$ cat src/rtl/pillar_wb_pkg.sv
// rtl/pillar_wb_pkg.sv - shared write-back widths, source and occupancy enums
package pillar_wb_pkg;

  localparam int REG_AW = 5;
  localparam int DATA_W = 32;

  typedef enum logic {
    SRC_ALU = 1'b0,
    SRC_MEM = 1'b1
  } src_e;

  typedef enum logic [1:0] {
    OCC_EMPTY = 2'd0,
    OCC_ONE   = 2'd1,
    OCC_BOTH  = 2'd2
  } occ_e;

endpackage

$ cat src/rtl/wb_hold_entry.sv
// rtl/wb_hold_entry.sv - one write-back holding entry (valid, rd, data, age)
module wb_hold_entry
  import pillar_wb_pkg::*;
(
  input  logic              clk,
  input  logic              reset,
  input  logic              i_load,
  input  logic              i_clear,
  input  logic              i_age_clr,
  input  logic              i_age,
  input  logic [REG_AW-1:0] i_rd,
  input  logic [DATA_W-1:0] i_data,
  output logic              o_valid,
  output logic [REG_AW-1:0] o_rd,
  output logic [DATA_W-1:0] o_data,
  output logic              o_age
);

  logic              r_valid;
  logic              r_age;
  logic [REG_AW-1:0] r_rd;
  logic [DATA_W-1:0] r_data;

  // A load in the same cycle as a clear is a refill after a grant, so load wins.
  always_ff @(posedge clk) begin
    if (reset) begin
      r_valid <= 1'b0;
      r_age   <= 1'b0;
      r_rd    <= '0;
      r_data  <= '0;
    end else if (i_load) begin
      r_valid <= 1'b1;
      r_age   <= i_age;
      r_rd    <= i_rd;
      r_data  <= i_data;
    end else if (i_clear) begin
      r_valid <= 1'b0;
      r_age   <= 1'b0;
    end else if (i_age_clr) begin
      r_age   <= 1'b0;
    end
  end

  assign o_valid = r_valid;
  assign o_rd    = r_rd;
  assign o_data  = r_data;
  assign o_age   = r_age;

endmodule

$ cat src/rtl/wb_arbiter.sv
// rtl/wb_arbiter.sv - ALU/memory write-back arbiter onto one register-file write port.
// Define WB_BYPASS_EN to grant an offer in its acceptance cycle when both entries are empty.
module wb_arbiter
  import pillar_wb_pkg::*;
#(
  parameter int MEM_PRIO     = 1,
  parameter int STARVE_LIMIT = 3
) (
  input  logic              clk,
  input  logic              reset,
  input  logic              alu_valid_i,
  input  logic [REG_AW-1:0] alu_rd_i,
  input  logic [DATA_W-1:0] alu_data_i,
  output logic              alu_ready_o,
  input  logic              mem_valid_i,
  input  logic [REG_AW-1:0] mem_rd_i,
  input  logic [DATA_W-1:0] mem_data_i,
  output logic              mem_ready_o,
  output logic              rf_we_o,
  output logic [REG_AW-1:0] rf_waddr_o,
  output logic [DATA_W-1:0] rf_wdata_o,
  output logic              stall_o
);

  localparam int            SW         = (STARVE_LIMIT < 3) ? 2 : $clog2(STARVE_LIMIT + 1);
  localparam logic [SW-1:0] STARVE_MAX = SW'(STARVE_LIMIT);

  logic              w_alu_v, w_mem_v;
  logic              w_alu_age, w_mem_age;
  logic [REG_AW-1:0] w_alu_rd, w_mem_rd;
  logic [DATA_W-1:0] w_alu_data, w_mem_data;
  logic [SW-1:0]     r_alu_starve, r_mem_starve;
  logic              w_grant_any, w_alu_grant, w_mem_grant;
  src_e              w_grant_src, w_pref_src;
  occ_e              w_occ;
  logic              w_byp_alu, w_byp_mem;
  logic              w_alu_load, w_mem_load;
  logic              w_wr_go;
  logic [REG_AW-1:0] w_wr_rd;
  logic [DATA_W-1:0] w_wr_data;
  logic              r_we;
  logic [REG_AW-1:0] r_waddr;
  logic [DATA_W-1:0] r_wdata;

  always_comb begin
    w_occ = OCC_ONE;
    case ({w_alu_v, w_mem_v})
      2'b00:   w_occ = OCC_EMPTY;
      2'b11:   w_occ = OCC_BOTH;
      default: w_occ = OCC_ONE;
    endcase
  end

  // Same rd keeps program order via the age bits; otherwise priority with starvation override.
  always_comb begin
    w_pref_src  = (MEM_PRIO != 0) ? SRC_MEM : SRC_ALU;
    w_grant_any = w_alu_v | w_mem_v;
    w_grant_src = w_pref_src;
    if (w_alu_v && !w_mem_v) begin
      w_grant_src = SRC_ALU;
    end else if (!w_alu_v && w_mem_v) begin
      w_grant_src = SRC_MEM;
    end else if (w_alu_v && w_mem_v) begin
      if (w_alu_rd == w_mem_rd) begin
        if (w_alu_age != w_mem_age)
          w_grant_src = w_alu_age ? SRC_MEM : SRC_ALU;
      end else if (w_pref_src == SRC_MEM) begin
        if (r_alu_starve == STARVE_MAX) w_grant_src = SRC_ALU;
      end else begin
        if (r_mem_starve == STARVE_MAX) w_grant_src = SRC_MEM;
      end
    end
  end

  assign w_alu_grant = w_grant_any && (w_grant_src == SRC_ALU);
  assign w_mem_grant = w_grant_any && (w_grant_src == SRC_MEM);

`ifdef WB_BYPASS_EN
  always_comb begin
    w_byp_alu = 1'b0;
    w_byp_mem = 1'b0;
    if (!reset && (w_occ == OCC_EMPTY)) begin
      if (alu_valid_i && mem_valid_i) begin
        w_byp_mem = (MEM_PRIO != 0);
        w_byp_alu = (MEM_PRIO == 0);
      end else begin
        w_byp_alu = alu_valid_i;
        w_byp_mem = mem_valid_i;
      end
    end
  end
`else
  assign w_byp_alu = 1'b0;
  assign w_byp_mem = 1'b0;
`endif

  assign alu_ready_o = !reset && (!w_alu_v || w_alu_grant);
  assign mem_ready_o = !reset && (!w_mem_v || w_mem_grant);
  assign w_alu_load  = alu_valid_i && alu_ready_o && !w_byp_alu;
  assign w_mem_load  = mem_valid_i && mem_ready_o && !w_byp_mem;

  wb_hold_entry u_alu_entry (
    .clk       (clk),
    .reset     (reset),
    .i_load    (w_alu_load),
    .i_clear   (w_alu_grant),
    .i_age_clr (w_mem_grant),
    .i_age     (w_mem_v && !w_mem_grant),
    .i_rd      (alu_rd_i),
    .i_data    (alu_data_i),
    .o_valid   (w_alu_v),
    .o_rd      (w_alu_rd),
    .o_data    (w_alu_data),
    .o_age     (w_alu_age)
  );

  wb_hold_entry u_mem_entry (
    .clk       (clk),
    .reset     (reset),
    .i_load    (w_mem_load),
    .i_clear   (w_mem_grant),
    .i_age_clr (w_alu_grant),
    .i_age     (w_alu_v && !w_alu_grant),
    .i_rd      (mem_rd_i),
    .i_data    (mem_data_i),
    .o_valid   (w_mem_v),
    .o_rd      (w_mem_rd),
    .o_data    (w_mem_data),
    .o_age     (w_mem_age)
  );

  always_comb begin
    w_wr_go   = 1'b0;
    w_wr_rd   = w_alu_rd;
    w_wr_data = w_alu_data;
    if (w_byp_alu) begin
      w_wr_go   = 1'b1;
      w_wr_rd   = alu_rd_i;
      w_wr_data = alu_data_i;
    end else if (w_byp_mem) begin
      w_wr_go   = 1'b1;
      w_wr_rd   = mem_rd_i;
      w_wr_data = mem_data_i;
    end else if (w_grant_any) begin
      w_wr_go = 1'b1;
      if (w_grant_src == SRC_MEM) begin
        w_wr_rd   = w_mem_rd;
        w_wr_data = w_mem_data;
      end
    end
  end

  // A grant of rd 0 still retires the entry but never reaches the register file.
  always_ff @(posedge clk) begin
    if (reset) begin
      r_we    <= 1'b0;
      r_waddr <= '0;
      r_wdata <= '0;
    end else begin
      r_we <= w_wr_go && (w_wr_rd != '0);
      if (w_wr_go && (w_wr_rd != '0)) begin
        r_waddr <= w_wr_rd;
        r_wdata <= w_wr_data;
      end
    end
  end

  always_ff @(posedge clk) begin
    if (reset) begin
      r_alu_starve <= '0;
      r_mem_starve <= '0;
    end else begin
      if (!w_alu_v || w_alu_grant)
        r_alu_starve <= '0;
      else if (w_mem_grant && (r_alu_starve != '1))
        r_alu_starve <= r_alu_starve + 1'b1;
      if (!w_mem_v || w_mem_grant)
        r_mem_starve <= '0;
      else if (w_alu_grant && (r_mem_starve != '1))
        r_mem_starve <= r_mem_starve + 1'b1;
    end
  end

  assign rf_we_o    = r_we;
  assign rf_waddr_o = r_waddr;
  assign rf_wdata_o = r_wdata;
  assign stall_o    = (w_occ == OCC_BOTH);

endmodule

$ cat config.mk
export PLATFORM = asap7
export DESIGN_NAME = wb_arbiter
export DESIGN_NICKNAME = d
export VERILOG_FILES = /design/src/rtl/pillar_wb_pkg.sv /design/src/rtl/wb_hold_entry.sv /design/src/rtl/wb_arbiter.sv
export SDC_FILE = /design/constraint.sdc
export NUM_CORES = 1
export LEC_CHECK = 0
export ABC_AREA = 1
export BUFFER_PORTS_ARGS = -buffer_cell BUFx2_ASAP7_75t_R
export CAP_MARGIN = 5
export CELL_PAD_IN_SITES_DETAIL_PLACEMENT = 0
export CELL_PAD_IN_SITES_GLOBAL_PLACEMENT = 1
export CORE_MARGIN = 1.2
export CORE_UTILIZATION = 32
export CORNER = WC
export CTS_BUF_LIST = BUFx16f_ASAP7_75t_R
export DETAILED_ROUTE_END_ITERATION = 8
export PLACE_DENSITY = 0.64
export SLEW_MARGIN = 20
export SYNTH_ARGS = -nofsm -noshare
export SYNTH_HDL_FRONTEND = slang
export SYNTH_SLANG_ARGS = --single-unit
$ cat constraint.sdc
# times in ps, capacitances in fF
create_clock -name clk -period 1550 [get_ports clk]
set_clock_uncertainty 15 [all_clocks]
set_input_delay 232.5 -clock clk [delete_from_list [all_inputs] [get_ports clk]]
set_output_delay 232.5 -clock clk [all_outputs]
set_load 5 [all_outputs]
After elaboration in Yosys (flattened, before gate mapping):

Cells that the tools add are included.

* output and inout port bits: 41
* bits in read-only memories: 0
* latch bits: 0
* RAM bits: 0
* bits in registers: 118
* input port bits: 78
* memories: 0

* divide/modulo/power cells: 0
* multiply operators: 0
* multiplexer cells: 21
* shift operators: 0
* add/sub/neg operators: 1
* $lt $le $gt $ge: 0
* equality and inequality tests: 6
* reductions and logical operators: 27
* bitwise logic cells: 2

Operators with widths (count)
* $mux W32: 2
* $mux W1: 16
* $logic_and A1 B1 Y1: 13
* $mux W5: 2
* $eq A2 B2 Y1 const B: 3
* $reduce_bool A3 Y1: 2
* $eq A5 B5 Y1: 1
* $logic_not A1 Y1: 5
* $reduce_bool A5 Y1: 1
* $pmux W2 S2: 1
* $reduce_bool A2 Y1: 2
* $add A2 B1 Y2 const B: 1
* $logic_not A2 Y1: 1
* $logic_or A1 B1 Y1: 2
* $ne A2 B2 Y1 const B: 1
* $reduce_or A2 Y1: 1
* $ne A1 B1 Y1: 1
* $not A1 Y1: 1
* $or A1 B1 Y1: 1

Longest topological paths before layout:

Gate-level depths: netlist of the first run.

* depth after elaboration: 12
* depth in mapped cells: 13
* depth with buffers taken out: 12

By module:

A second synthesis of the first run with hierarchy kept.

* cells, all modules: 688
* area, all modules: 90.790 um^2

By module, submodules not included
* wb_hold_entry: sequential area each 11.372 um^2, cells an instance 173, instances 2, area an instance 24.349 um^2
* wb_arbiter: sequential area each 11.664 um^2, cells an instance 342, instances 1, area an instance 42.092 um^2

Worst setup path before layout of the first run:

No wires, ideal clock.

* kind: reg-to-reg
* start: reg u_alu_entry.r_rd[4], in the netlist u_alu_entry.o_rd[4]
* end: reg r_wdata[10], in the netlist rf_wdata_o[10]
* cell stages (with the launch flop): 14
* clock period less this slack: 598.0 ps
* path buffers: 1
* library setup time: 29.9 ps
* arrival: 553.1 ps
* path slack: 952.0 ps
* cells stage by stage: DFFHQNx1 XNOR2x2 NAND2x1 NOR2x1 AOI21x1 OAI21x1 NAND2x2 NAND2x1 OAI21x1 NAND2x1 OAI21x1 BUFx6f OAI21x1 NOR2x2

* cells in the longest elaborated chain, start to end: 9
* elaborated cells between the ends (all ways): 11

Ends and longest elaborated chain
* start: declaration: line wb_hold_entry.sv:21 `logic [REG_AW-1:0] r_rd;`
* start signal: assignment: line wb_hold_entry.sv:34 `r_rd <= i_rd;`
* $eq A5 B5 Y1: line wb_arbiter.sv:64 `if (w_alu_rd == w_mem_rd) begin`
* $mux W1: line wb_arbiter.sv:64
* $mux W1: line wb_arbiter.sv:63 `end else if (w_alu_v && w_mem_v) begin`
* $mux W1: line wb_arbiter.sv:61 `end else if (!w_alu_v && w_mem_v) begin`
* $mux W1: line wb_arbiter.sv:59 `if (w_alu_v && !w_mem_v) begin`
* $mux W5: line wb_arbiter.sv:146 `if (w_grant_src == SRC_MEM) begin`
* $mux W5: line wb_arbiter.sv:144 `end else if (w_grant_any) begin`
* $reduce_bool A5 Y1: line wb_arbiter.sv:161 `if (w_wr_go && (w_wr_rd != '0)) begin`
* $logic_and A1 B1 Y1: line wb_arbiter.sv:161
* end signal: assignment: line wb_arbiter.sv:163 `r_wdata <= w_wr_data;`
* end: declaration: line wb_arbiter.sv:43 `logic [DATA_W-1:0] r_wdata;`

Several ways; a longest one is shown, not always the timed one.
A chain may end at the register's enable or synchronous reset.

Worst setup path in the final report of the first run:

* start: reg u_alu_entry.r_rd[3], in the netlist u_alu_entry.o_rd[3]
* end: reg r_wdata[7], in the netlist rf_wdata_o[7]

Same word-level chain as after synthesis.

==> results.yml, run 1 <==
power_and_ir_drop:
  p_sw_w: 0.00006623
  cell_internal_pwr_w: 0.0001702
  switching_share_pct: 27.87
  clock_power_share_pct: 45.5
  combPwrFrac_pct: 19.4
  p_leak_nw: 1232
  peakVddDrop_mv: 1.052
  share_seq_of_total_power_pct: 35.1
  cellPowerDensity_mw_per_mm2: 2342
routing:
  drtAntennaViolNets: 0
  avgViaCountPerCell: 6.203
  routed_wirelength_mm: 1.640
  m4WireLength_um: 145
  routedLengthm2_um: 701
  num_vias: 5353
  wl_m3_um: 704
  dr.first_iter.drc_count: 89
  post-route-drc-count: 0
  drt-wirelength-per-cell_um: 1.900
  detail_route.first_pass.iterations: 3
  dr.max_layer_used: "M5"
setup_path:
  setup.worst_path.start_class: "register"
  worst-path-max-fanout: 33
  cp_slowest_cell: "BUFx2_ASAP7_75t_R"
  cp_data_arrival_time_ps: 808
  crit_chain: "XOR2x2 -> NOR2x2 -> INVx2 -> NOR3x1 -> OAI21x1 -> NAND2x2 -> INVx3 -> BUFx2 -> NOR2x1 -> AO21x1 -> OAI21x1 -> NOR2x2"
  cp-end-kind: "register"
  critical_path_required_ps: 1606
  timing_worst_setup_path_type: "register to register"
  worst_path_largest_cell_delay_ps: 149
  timing.reg2reg.worst_path_depth: 12
status:
  status: "finished, final reports clean"
floorplanning:
  die_height_um: 18.75
  io-pin-count: 119
  die_w_um: 18.75
  rows: 59
  die-area_um2: 351.5
  initial_utilization_pct: 33.03
  design.core.area_um2: 258.9
finish:
  diodes: 0
  leading_cell_types_in_the_layout_fill_and_taps_excluded: "BUFx2_ASAP7_75t_R, DFFHQNx1_ASAP7_75t_R, INVx1_ASAP7_75t_R"
  final_area_um2: 101.5
  fraction_of_final_layout_cells_sized_beyond_drive_strength_1_pct: 38.93
  layout.cells.most_common: "BUFx2_ASAP7_75t_R"
  syn2layout_area_growth_pct: 18.67
  fill_cells: 1282
  layout.nets: 810
synthesis:
  synth_top_cells_by_area: "DFFHQNx1_ASAP7_75t_R, AO21x1_ASAP7_75t_R, NOR2x2_ASAP7_75t_R, OAI21x1_ASAP7_75t_R, BUFx2_ASAP7_75t_R"
  yosysSeqAreaShare_pct: 40.23
  syn_avg_cell_area_um2: 0.1284
  post_synth_num_cell_types: 24
  syn_nets: 744
  synth.largest_area_cell: "DFFHQNx1_ASAP7_75t_R"
  post_synth_inst_count: 666
  yosysWarnings: 1
  syn-cell-area_um2: 85.53
  ys_ff_latch: 118
  synth_top_cell_area_share_pct: 40.23
placed_design:
  placedInstanceArea_um2: 91.49
  place_congestion: 0.5361
  post-dp-hpwl_mm: 1.156
  numPortBuffers: 118
timing:
  timing.final.crit_period_ps: 752.3
  final-max-slew-violation-count: 0
  timing.slew.headroom_pct: 25.65
  min_period_over_period_pct: 48.54
  setup_viol_count_final: 0
  fmaxAchievable_mhz: 1329
  fin_tns_setup_ps: 0
  finalHoldViolCount: 0
  max_slew.worst_pin.slew_ps: 237.9
  rsz0062_at_grt: "no"
clock_tree:
  postCtsResizedCells: 0
  clockBufferDepth: 2
  clk_pin_slew_worst_paths_ps: 17
  post-cts-setup-buffer-count: 0
  cts_root_buf: "BUFx16f_ASAP7_75t_R"
  clk-insertion-delay-late_ps: 82
  htree_levels: 4
  cts-buffers-inserted: 17
  tritoncts: "done"
  tritoncts_num_sinks: 118
  ctsHoldBuffers: 0
flow_run:
  timing.max_cap.violations: 0
grt:
  first_global_vias: 5166
  largest_net_degree_at_the_start_of_global_routing: 74
  global_route_wire_length_before_repair_mm: 2.595
  grt_usage_pct: 5.783
  gr-total-overflow: 0
worst_hold_path:
  hold_path.class: "register to register"
  min_path_cells: 2
==> registers in the layout (all words and copies together) (netlist names) <==
| name | count |
|---|---|
| rf_wdata_o | 32 |
| u_alu_entry.o_data | 32 |
| u_mem_entry.o_data | 32 |
| rf_waddr_o | 5 |
| u_alu_entry.o_rd | 5 |
| u_mem_entry.o_rd | 5 |
| r_alu_starve | 2 |
| rf_we_o | 1 |
| u_alu_entry.o_age | 1 |
| u_alu_entry.o_valid | 1 |
| u_mem_entry.o_age | 1 |
| u_mem_entry.o_valid | 1 |
==> cell families after synthesis <==
| group | Yosys count | synth area share [%] |
|---|---|---|
| buf+inv | 173 | 12.39 |
| xor+xnor | 5 | 0.9376 |
| compound gates | 162 | 19.59 |
| simple gates | 208 | 26.85 |
| flops | 118 | 40.23 |
==> final timing paths <==
check / start / to / slack (ps)
worst max register to register: u_alu_entry.o_rd[3] / rf_wdata_o[7] / 798
worst min register to register: rf_wdata_o[11] / rf_wdata_o[11] / 88
worst max-delay path: u_alu_entry.o_rd[3] / rf_wdata_o[7] / 798
worst min-delay path: rf_wdata_o[11] / rf_wdata_o[11] / 88
==> critical path: cells and delay by family (launching register included) <==
family          cells  cell delay (ps)
xor+xnor            1               68
simple gates        5              166
buf+inv             3              250
compound gates      3              133
flops               1              100
==> metrics by stage <==
step / setup WS [ps] / util [%] / hold slack, ps / power, W / instances
after floorplan: 952.0 / - / 86.05 / 0.0001246 / 666
after global placement: 718.1 / 35.33 / 88.41 / 0.0001305 / 825
after detailed placement: 708.8 / 35.33 / 88.30 / 0.0001307 / 825
after CTS: 787.2 / 38.59 / 88.55 / 0.0002388 / 857
after global routing: 761.8 / 39.20 / 91.60 / 0.0002445 / 863
final: 797.7 / 39.20 / 87.86 / 0.0002377 / 863
==> synthesized netlist by cell type <==
cell / count
INVx2_ASAP7_75t_R: 2
BUFx4f_ASAP7_75t_R: 1
AO32x1_ASAP7_75t_R: 1
NOR2x1_ASAP7_75t_R: 39
OA211x2_ASAP7_75t_R: 38
BUFx3_ASAP7_75t_R: 4
NAND2x2_ASAP7_75t_R: 4
INVx1_ASAP7_75t_R: 89
AO21x1_ASAP7_75t_R: 72
AND2x2_ASAP7_75t_R: 6
AND2x4_ASAP7_75t_R: 32
NOR3x1_ASAP7_75t_R: 1
OAI21x1_ASAP7_75t_R: 44
XNOR2x2_ASAP7_75t_R: 3
AOI21x1_ASAP7_75t_R: 4
DFFHQNx1_ASAP7_75t_R: 118
NOR2x2_ASAP7_75t_R: 37
AND3x1_ASAP7_75t_R: 39
OA21x2_ASAP7_75t_R: 3
XOR2x2_ASAP7_75t_R: 2
NAND3x1_ASAP7_75t_R: 6
BUFx6f_ASAP7_75t_R: 7
BUFx2_ASAP7_75t_R: 70
NAND2x1_ASAP7_75t_R: 44
==> area by class of cell <==
cell class | count | area (µm²) | share of cell area (%)
repair buffers | 129 | 10.61 | 10.46
clock inverters | 13 | 2.333 | 2.299
well taps | 118 | 3.441 | 3.390
multi-input cells | 375 | 40.52 | 39.92
flip-flops and latches | 118 | 34.41 | 33.90
inverters | 91 | 4.082 | 4.022
clock buffers | 19 | 6.094 | 6.005
==> power by group through the flow <==
| stage | Clock (W) | Combinational (W) | Sequential [W] |
|---|---|---|---|
| 6_report | 0.000108 | 0.0000462 | 0.0000833 |
| 3_3_place_gp | 0 | 0.0000454 | 0.0000851 |
| 5_1_grt | 0.000112 | 0.0000487 | 0.0000836 |
| 2_1_floorplan | 0 | 0.0000400 | 0.0000846 |
| 4_1_cts | 0.000110 | 0.0000458 | 0.0000834 |
| 3_5_place_dp | 0 | 0.0000457 | 0.0000851 |
==> routing by layer <==
layer | global-route usage [%] | up-vias
M1 | - | 2216
M3 | 10.34 | 263
M7 | 0 | -
M2 | 13.64 | 2800
M6 | 0 | 0
M5 | 2.358 | 0
M4 | 2.213 | 74
Power figures use the tool's default switching activity.
==> run 2, diff against run 1 <==
Clock period 1550 ps to 720 ps, I/O delays scaled along.
==> run 2 against run 1 <==
- global-route usage increased by 0.23 points
- die area unchanged
- sequential share of layout area increased by 0.054 points
- total power increased by 120%
- core utilization decreased by 0.062 points
==> results.yml, run 2 (same netlist as run 1, synthesis figures left out) <==
status:
  status: "finished, final reports clean"
setup_path:
  critical_path_required_ps: 761
  crit_path_start: "u_alu_entry.o_rd[2]"
  setup.worst_path.start_class: "register"
  r2r_start: "u_alu_entry.o_rd[2]"
  cp-end-kind: "register"
  timing_worst_setup_path_type: "register to register"
  worst-path-max-fanout: 49
  cp_data_arrival_time_ps: 680
floorplanning:
  rows: 59
  die_w_um: 18.75
  die_height_um: 18.75
  io-pin-count: 119
  initial_utilization_pct: 33.03
  design.core.area_um2: 258.9
  die-area_um2: 351.5
placed_design:
  post-dp-hpwl_mm: 1.196
  numPortBuffers: 118
  place_congestion: 0.5348
  placedInstanceArea_um2: 92.07
worst_hold_path:
  worstHoldStart: "mem_data_i[3]"
  hold_path.class: "primary input to register"
routing:
  routed_wirelength_mm: 1.696
  m4WireLength_um: 132
  routedLengthm2_um: 735
  detail_route.first_pass.iterations: 5
  drt-wirelength-per-cell_um: 1.963
  post-route-drc-count: 0
  wl_m3_um: 743
  drtAntennaViolNets: 0
  avgViaCountPerCell: 6.137
  num_vias: 5302
  dr.first_iter.drc_count: 109
clock_tree:
  post-cts-setup-buffer-count: 0
  clockBufferDepth: 2
  htree_levels: 4
  cts-buffers-inserted: 17
  cts_root_buf: "BUFx16f_ASAP7_75t_R"
  tritoncts: "done"
  tritoncts_num_sinks: 118
  postCtsResizedCells: 0
  clk-insertion-delay-late_ps: 81
  clk_pin_slew_worst_paths_ps: 17
  ctsHoldBuffers: 0
finish:
  register_area_um2: 34.41
  diodes: 0
  fraction_of_final_layout_cells_sized_beyond_drive_strength_1_pct: 39.01
  leading_cell_types_in_the_layout_fill_and_taps_excluded: "BUFx2_ASAP7_75t_R, DFFHQNx1_ASAP7_75t_R, INVx1_ASAP7_75t_R"
  final_core_util_pct: 39.14
  layout.nets: 811
  syn2layout_area_growth_pct: 18.48
  fill_cells: 1271
  layout.cells.most_common: "BUFx2_ASAP7_75t_R"
  final_area_um2: 101.3
  multiInputGateArea_um2: 40.52
timing:
  rsz0062_at_grt: "no"
  finalHoldViolCount: 0
  final-max-slew-violation-count: 0
  timing.slew.headroom_pct: 26.32
  max_slew.worst_pin.slew_ps: 235.8
  min_period_over_period_pct: 88.81
  fin_tns_setup_ps: 0
  fmaxAchievable_mhz: 1564
  timing.final.crit_period_ps: 639.4
  setup_viol_count_final: 0
grt:
  first_global_vias: 5364
  gr-total-overflow: 0
  largest_net_degree_at_the_start_of_global_routing: 50
  grt_usage_pct: 6.016
  global_route_wire_length_before_repair_mm: 2.672
power_and_ir_drop:
  cellPowerDensity_mw_per_mm2: 5095
  peakVddDrop_mv: 2.491
  p_leak_nw: 1225
flow_run:
  timing.max_cap.violations: 0
## run 2: area by class of cell
cell class	instances	share of cell area [%]
Inverter	91	4.029
Sequential cell	118	33.96
Clock buffer	20	6.331
Tap cell	118	3.396
Timing Repair Buffer	130	9.899
Clock inverter	12	2.403
Multi-Input combinational cell	375	39.99
## run 2: path summary, 6_finish.rpt
kind	cells past startpoint	slack, ps	to
hold reg to reg	2	88	rf_wdata_o[23]
setup reg to reg	12	81	rf_wdata_o[15]
hold / removal	2	45	u_mem_entry.o_data[3]
setup / recovery	12	81	rf_wdata_o[15]
## run 2: stage by stage
step	total power, W	setup slack (ps)	hold slack [ps]	cells
floorplan	0.0002671	122.0	86.05	666
global placement	0.0002794	90.42	88.94	830
detailed placement	0.0002803	81.99	88.30	830
CTS	0.0005197	78.88	40.37	862
global route	0.0005317	48.56	39.74	864
finish	0.0005162	80.60	44.78	864
## run 2: critical path: stages, from the launching register on
cell                  delay, ps
DFFHQNx1_ASAP7_75t_R         95
XNOR2x2_ASAP7_75t_R          68
NAND3x1_ASAP7_75t_R          39
NOR3x1_ASAP7_75t_R           29
OAI21x1_ASAP7_75t_R          58
NAND2x2_ASAP7_75t_R          49
NAND2x1_ASAP7_75t_R          32
OAI21x1_ASAP7_75t_R          25
NAND2x1_ASAP7_75t_R          27
OAI21x1_ASAP7_75t_R          22
BUFx6f_ASAP7_75t_R           68
AND2x2_ASAP7_75t_R           59
NOR2x2_ASAP7_75t_R           16
## run 2: where the power goes
group          internal (W)  switching (W)
Combinational     0.0000450      0.0000511
Sequential         0.000171     0.00000816
Clock              0.000156      0.0000841
Total              0.000372       0.000143
## run 2: metal layers
metal	track usage, %	share of wire, %	up-vias
M7	0	0	-
M6	0	0	0
M5	2.266	5.0	0
M4	2.403	7.8	72
M3	11.11	44	222
M2	13.83	43	2790
M1	-	-	2218
==> run 3, diff against run 2 <==
Settings changed: ABC_CLOCK_PERIOD_IN_PS set to 720, MAX_ROUTING_LAYER set to M5.
==> run 3 against run 2 <==
- sequential cell count unchanged
- sequential share of layout area up 0.50 points
- clock-buffer cell count down 1
- via count up 1.9%
- largest power group unchanged
- highest routed layer unchanged
==> results.yml, run 3 (same netlist as run 1, synthesis figures left out) <==
setup_path:
  cp-end-kind: "register"
  crit_path_frequent_cell: "OAI21x1_ASAP7_75t_R"
  cp_slowest_cell: "DFFHQNx1_ASAP7_75t_R"
  worst-path-max-fanout: 49
  setup.worst_path.start_class: "register"
  critical_path_required_ps: 760
  cp_data_arrival_time_ps: 696
  crit_chain: "XOR2x2 -> NOR2x2 -> INVx2 -> NOR3x1 -> OAI21x1 -> NAND2x2 -> NAND2x1 -> OAI21x1 -> NAND2x1 -> OAI21x1 -> BUFx6f -> AND2x4 -> NOR2x2"
  timing_worst_setup_path_type: "register to register"
  worst_path_largest_cell_delay_ps: 97
placed_design:
  numPortBuffers: 118
  post-dp-hpwl_mm: 1.191
  place_congestion: 0.5785
clock_tree:
  tritoncts_num_sinks: 118
  postCtsResizedCells: 0
  clk_pin_slew_worst_paths_ps: 17
  htree_levels: 4
  clk-insertion-delay-late_ps: 81
  ctsHoldBuffers: 0
  post-cts-setup-buffer-count: 0
  tritoncts: "done"
  clockBufferDepth: 2
  cts-buffers-inserted: 17
  cts_root_buf: "BUFx16f_ASAP7_75t_R"
timing:
  fin_tns_setup_ps: 0
  min_period_over_period_pct: 91.12
  finalHoldViolCount: 0
  rsz0062_at_grt: "no"
  final-max-slew-violation-count: 0
  timing.slew.headroom_pct: 25.94
  fmaxAchievable_mhz: 1524
  timing.final.crit_period_ps: 656.1
  setup_viol_count_final: 0
  max_slew.worst_pin.slew_ps: 237.0
  final.hold.worst_slack_ps: 44.99
routing:
  wl_m3_um: 750
  num_vias: 5403
  avgViaCountPerCell: 6.253
  drtAntennaViolNets: 0
  routed_wirelength_mm: 1.709
  routedLengthm2_um: 736
  detail_route.first_pass.iterations: 4
  post-route-drc-count: 0
  m4WireLength_um: 133
  dr.max_layer_used: "M5"
  dr.first_iter.drc_count: 178
  drt-wirelength-per-cell_um: 1.978
grt:
  first_global_vias: 5360
  largest_net_degree_at_the_start_of_global_routing: 50
  grt_usage_pct: 7.832
  gr-total-overflow: 0
  global_route_wire_length_before_repair_mm: 2.670
finish:
  final_core_util_pct: 38.57
  fill_cells: 1290
  layout.nets: 811
  layout.cells.most_common: "BUFx2_ASAP7_75t_R"
  syn2layout_area_growth_pct: 16.78
  fraction_of_final_layout_cells_sized_beyond_drive_strength_1_pct: 38.87
  leading_cell_types_in_the_layout_fill_and_taps_excluded: "BUFx2_ASAP7_75t_R, DFFHQNx1_ASAP7_75t_R, INVx1_ASAP7_75t_R"
  diodes: 0
floorplanning:
  design.core.area_um2: 258.9
  io-pin-count: 119
  die_w_um: 18.75
  die-area_um2: 351.5
  die_height_um: 18.75
  initial_utilization_pct: 33.03
  rows: 59
power_and_ir_drop:
  peakVddDrop_mv: 2.473
  cellPowerDensity_mw_per_mm2: 5053
  p_leak_nw: 1215
flow_run:
  timing.max_cap.violations: 0
worst_hold_path:
  hold_path.class: "primary input to register"
status:
  status: "finished, final reports clean"
==> run 3: changes by cell type in the layout (fill, tap and decap cells not counted), sizes merged <==
cell / change
BUF: -1
CKINVDC: -5
INV: +6
==> run 3: worst paths after layout <==
kind                                end  depth (start not counted)  slack, ps                 from
setup reg to reg          rf_wdata_o[0]                         13         64  u_alu_entry.o_rd[3]
setup / recovery          rf_wdata_o[0]                         13         64  u_alu_entry.o_rd[3]
hold / removal    u_mem_entry.o_data[3]                          2         45        mem_data_i[3]
hold reg to reg           rf_waddr_o[3]                          2         88        rf_waddr_o[3]
==> run 3: final cells by class <==
type                            count  area [µm²]  share of cell area [%]
Inverter                           91       4.082                   4.088
Multi-Input combinational cell    375       40.52                   40.57
Clock inverter                     13       1.356                   1.358
Timing Repair Buffer              130       9.973                   9.985
Sequential cell                   118       34.41                   34.45
Clock buffer                       19       6.094                   6.102
Tap cell                          118       3.441                   3.445
==> run 3: per-stage QoR <==
step                instance area (µm²)  worst slack [ps]  cells  total power, W
floorplan                         85.53             122.0    666       0.0002671
global placement                  92.07             90.10    830       0.0002794
detailed placement                92.07             82.62    830       0.0002802
CTS                               99.52             82.70    862       0.0005084
global route                      99.87             53.50    864       0.0005197
finish                            99.87             63.94    864       0.0005047
==> run 3: routing by layer <==
metal	vias to the layer above	global-route usage, %
M1	2218	-
M2	2871	13.74
M3	234	11.10
M4	80	2.414
M5	0	2.370
M6	0	-
M7	-	-
==> run 3: where the power goes <==
part	total (W)	switching, W	internal, W
logic	0.0000970	0.0000511	0.0000451
clock network	0.000228	0.0000804	0.000148
registers	0.000179	0.00000819	0.000171
==> run 3: worst max-delay path: cells and delay by family (launching register included) <==
family                    cells  cell delay, ps
and+or+nand+nor               7             233
xor gates and xnor gates      1              66
AOI/OAI and AO/OA             3             106
DFF                           1              97
buffers and inverters         2              72
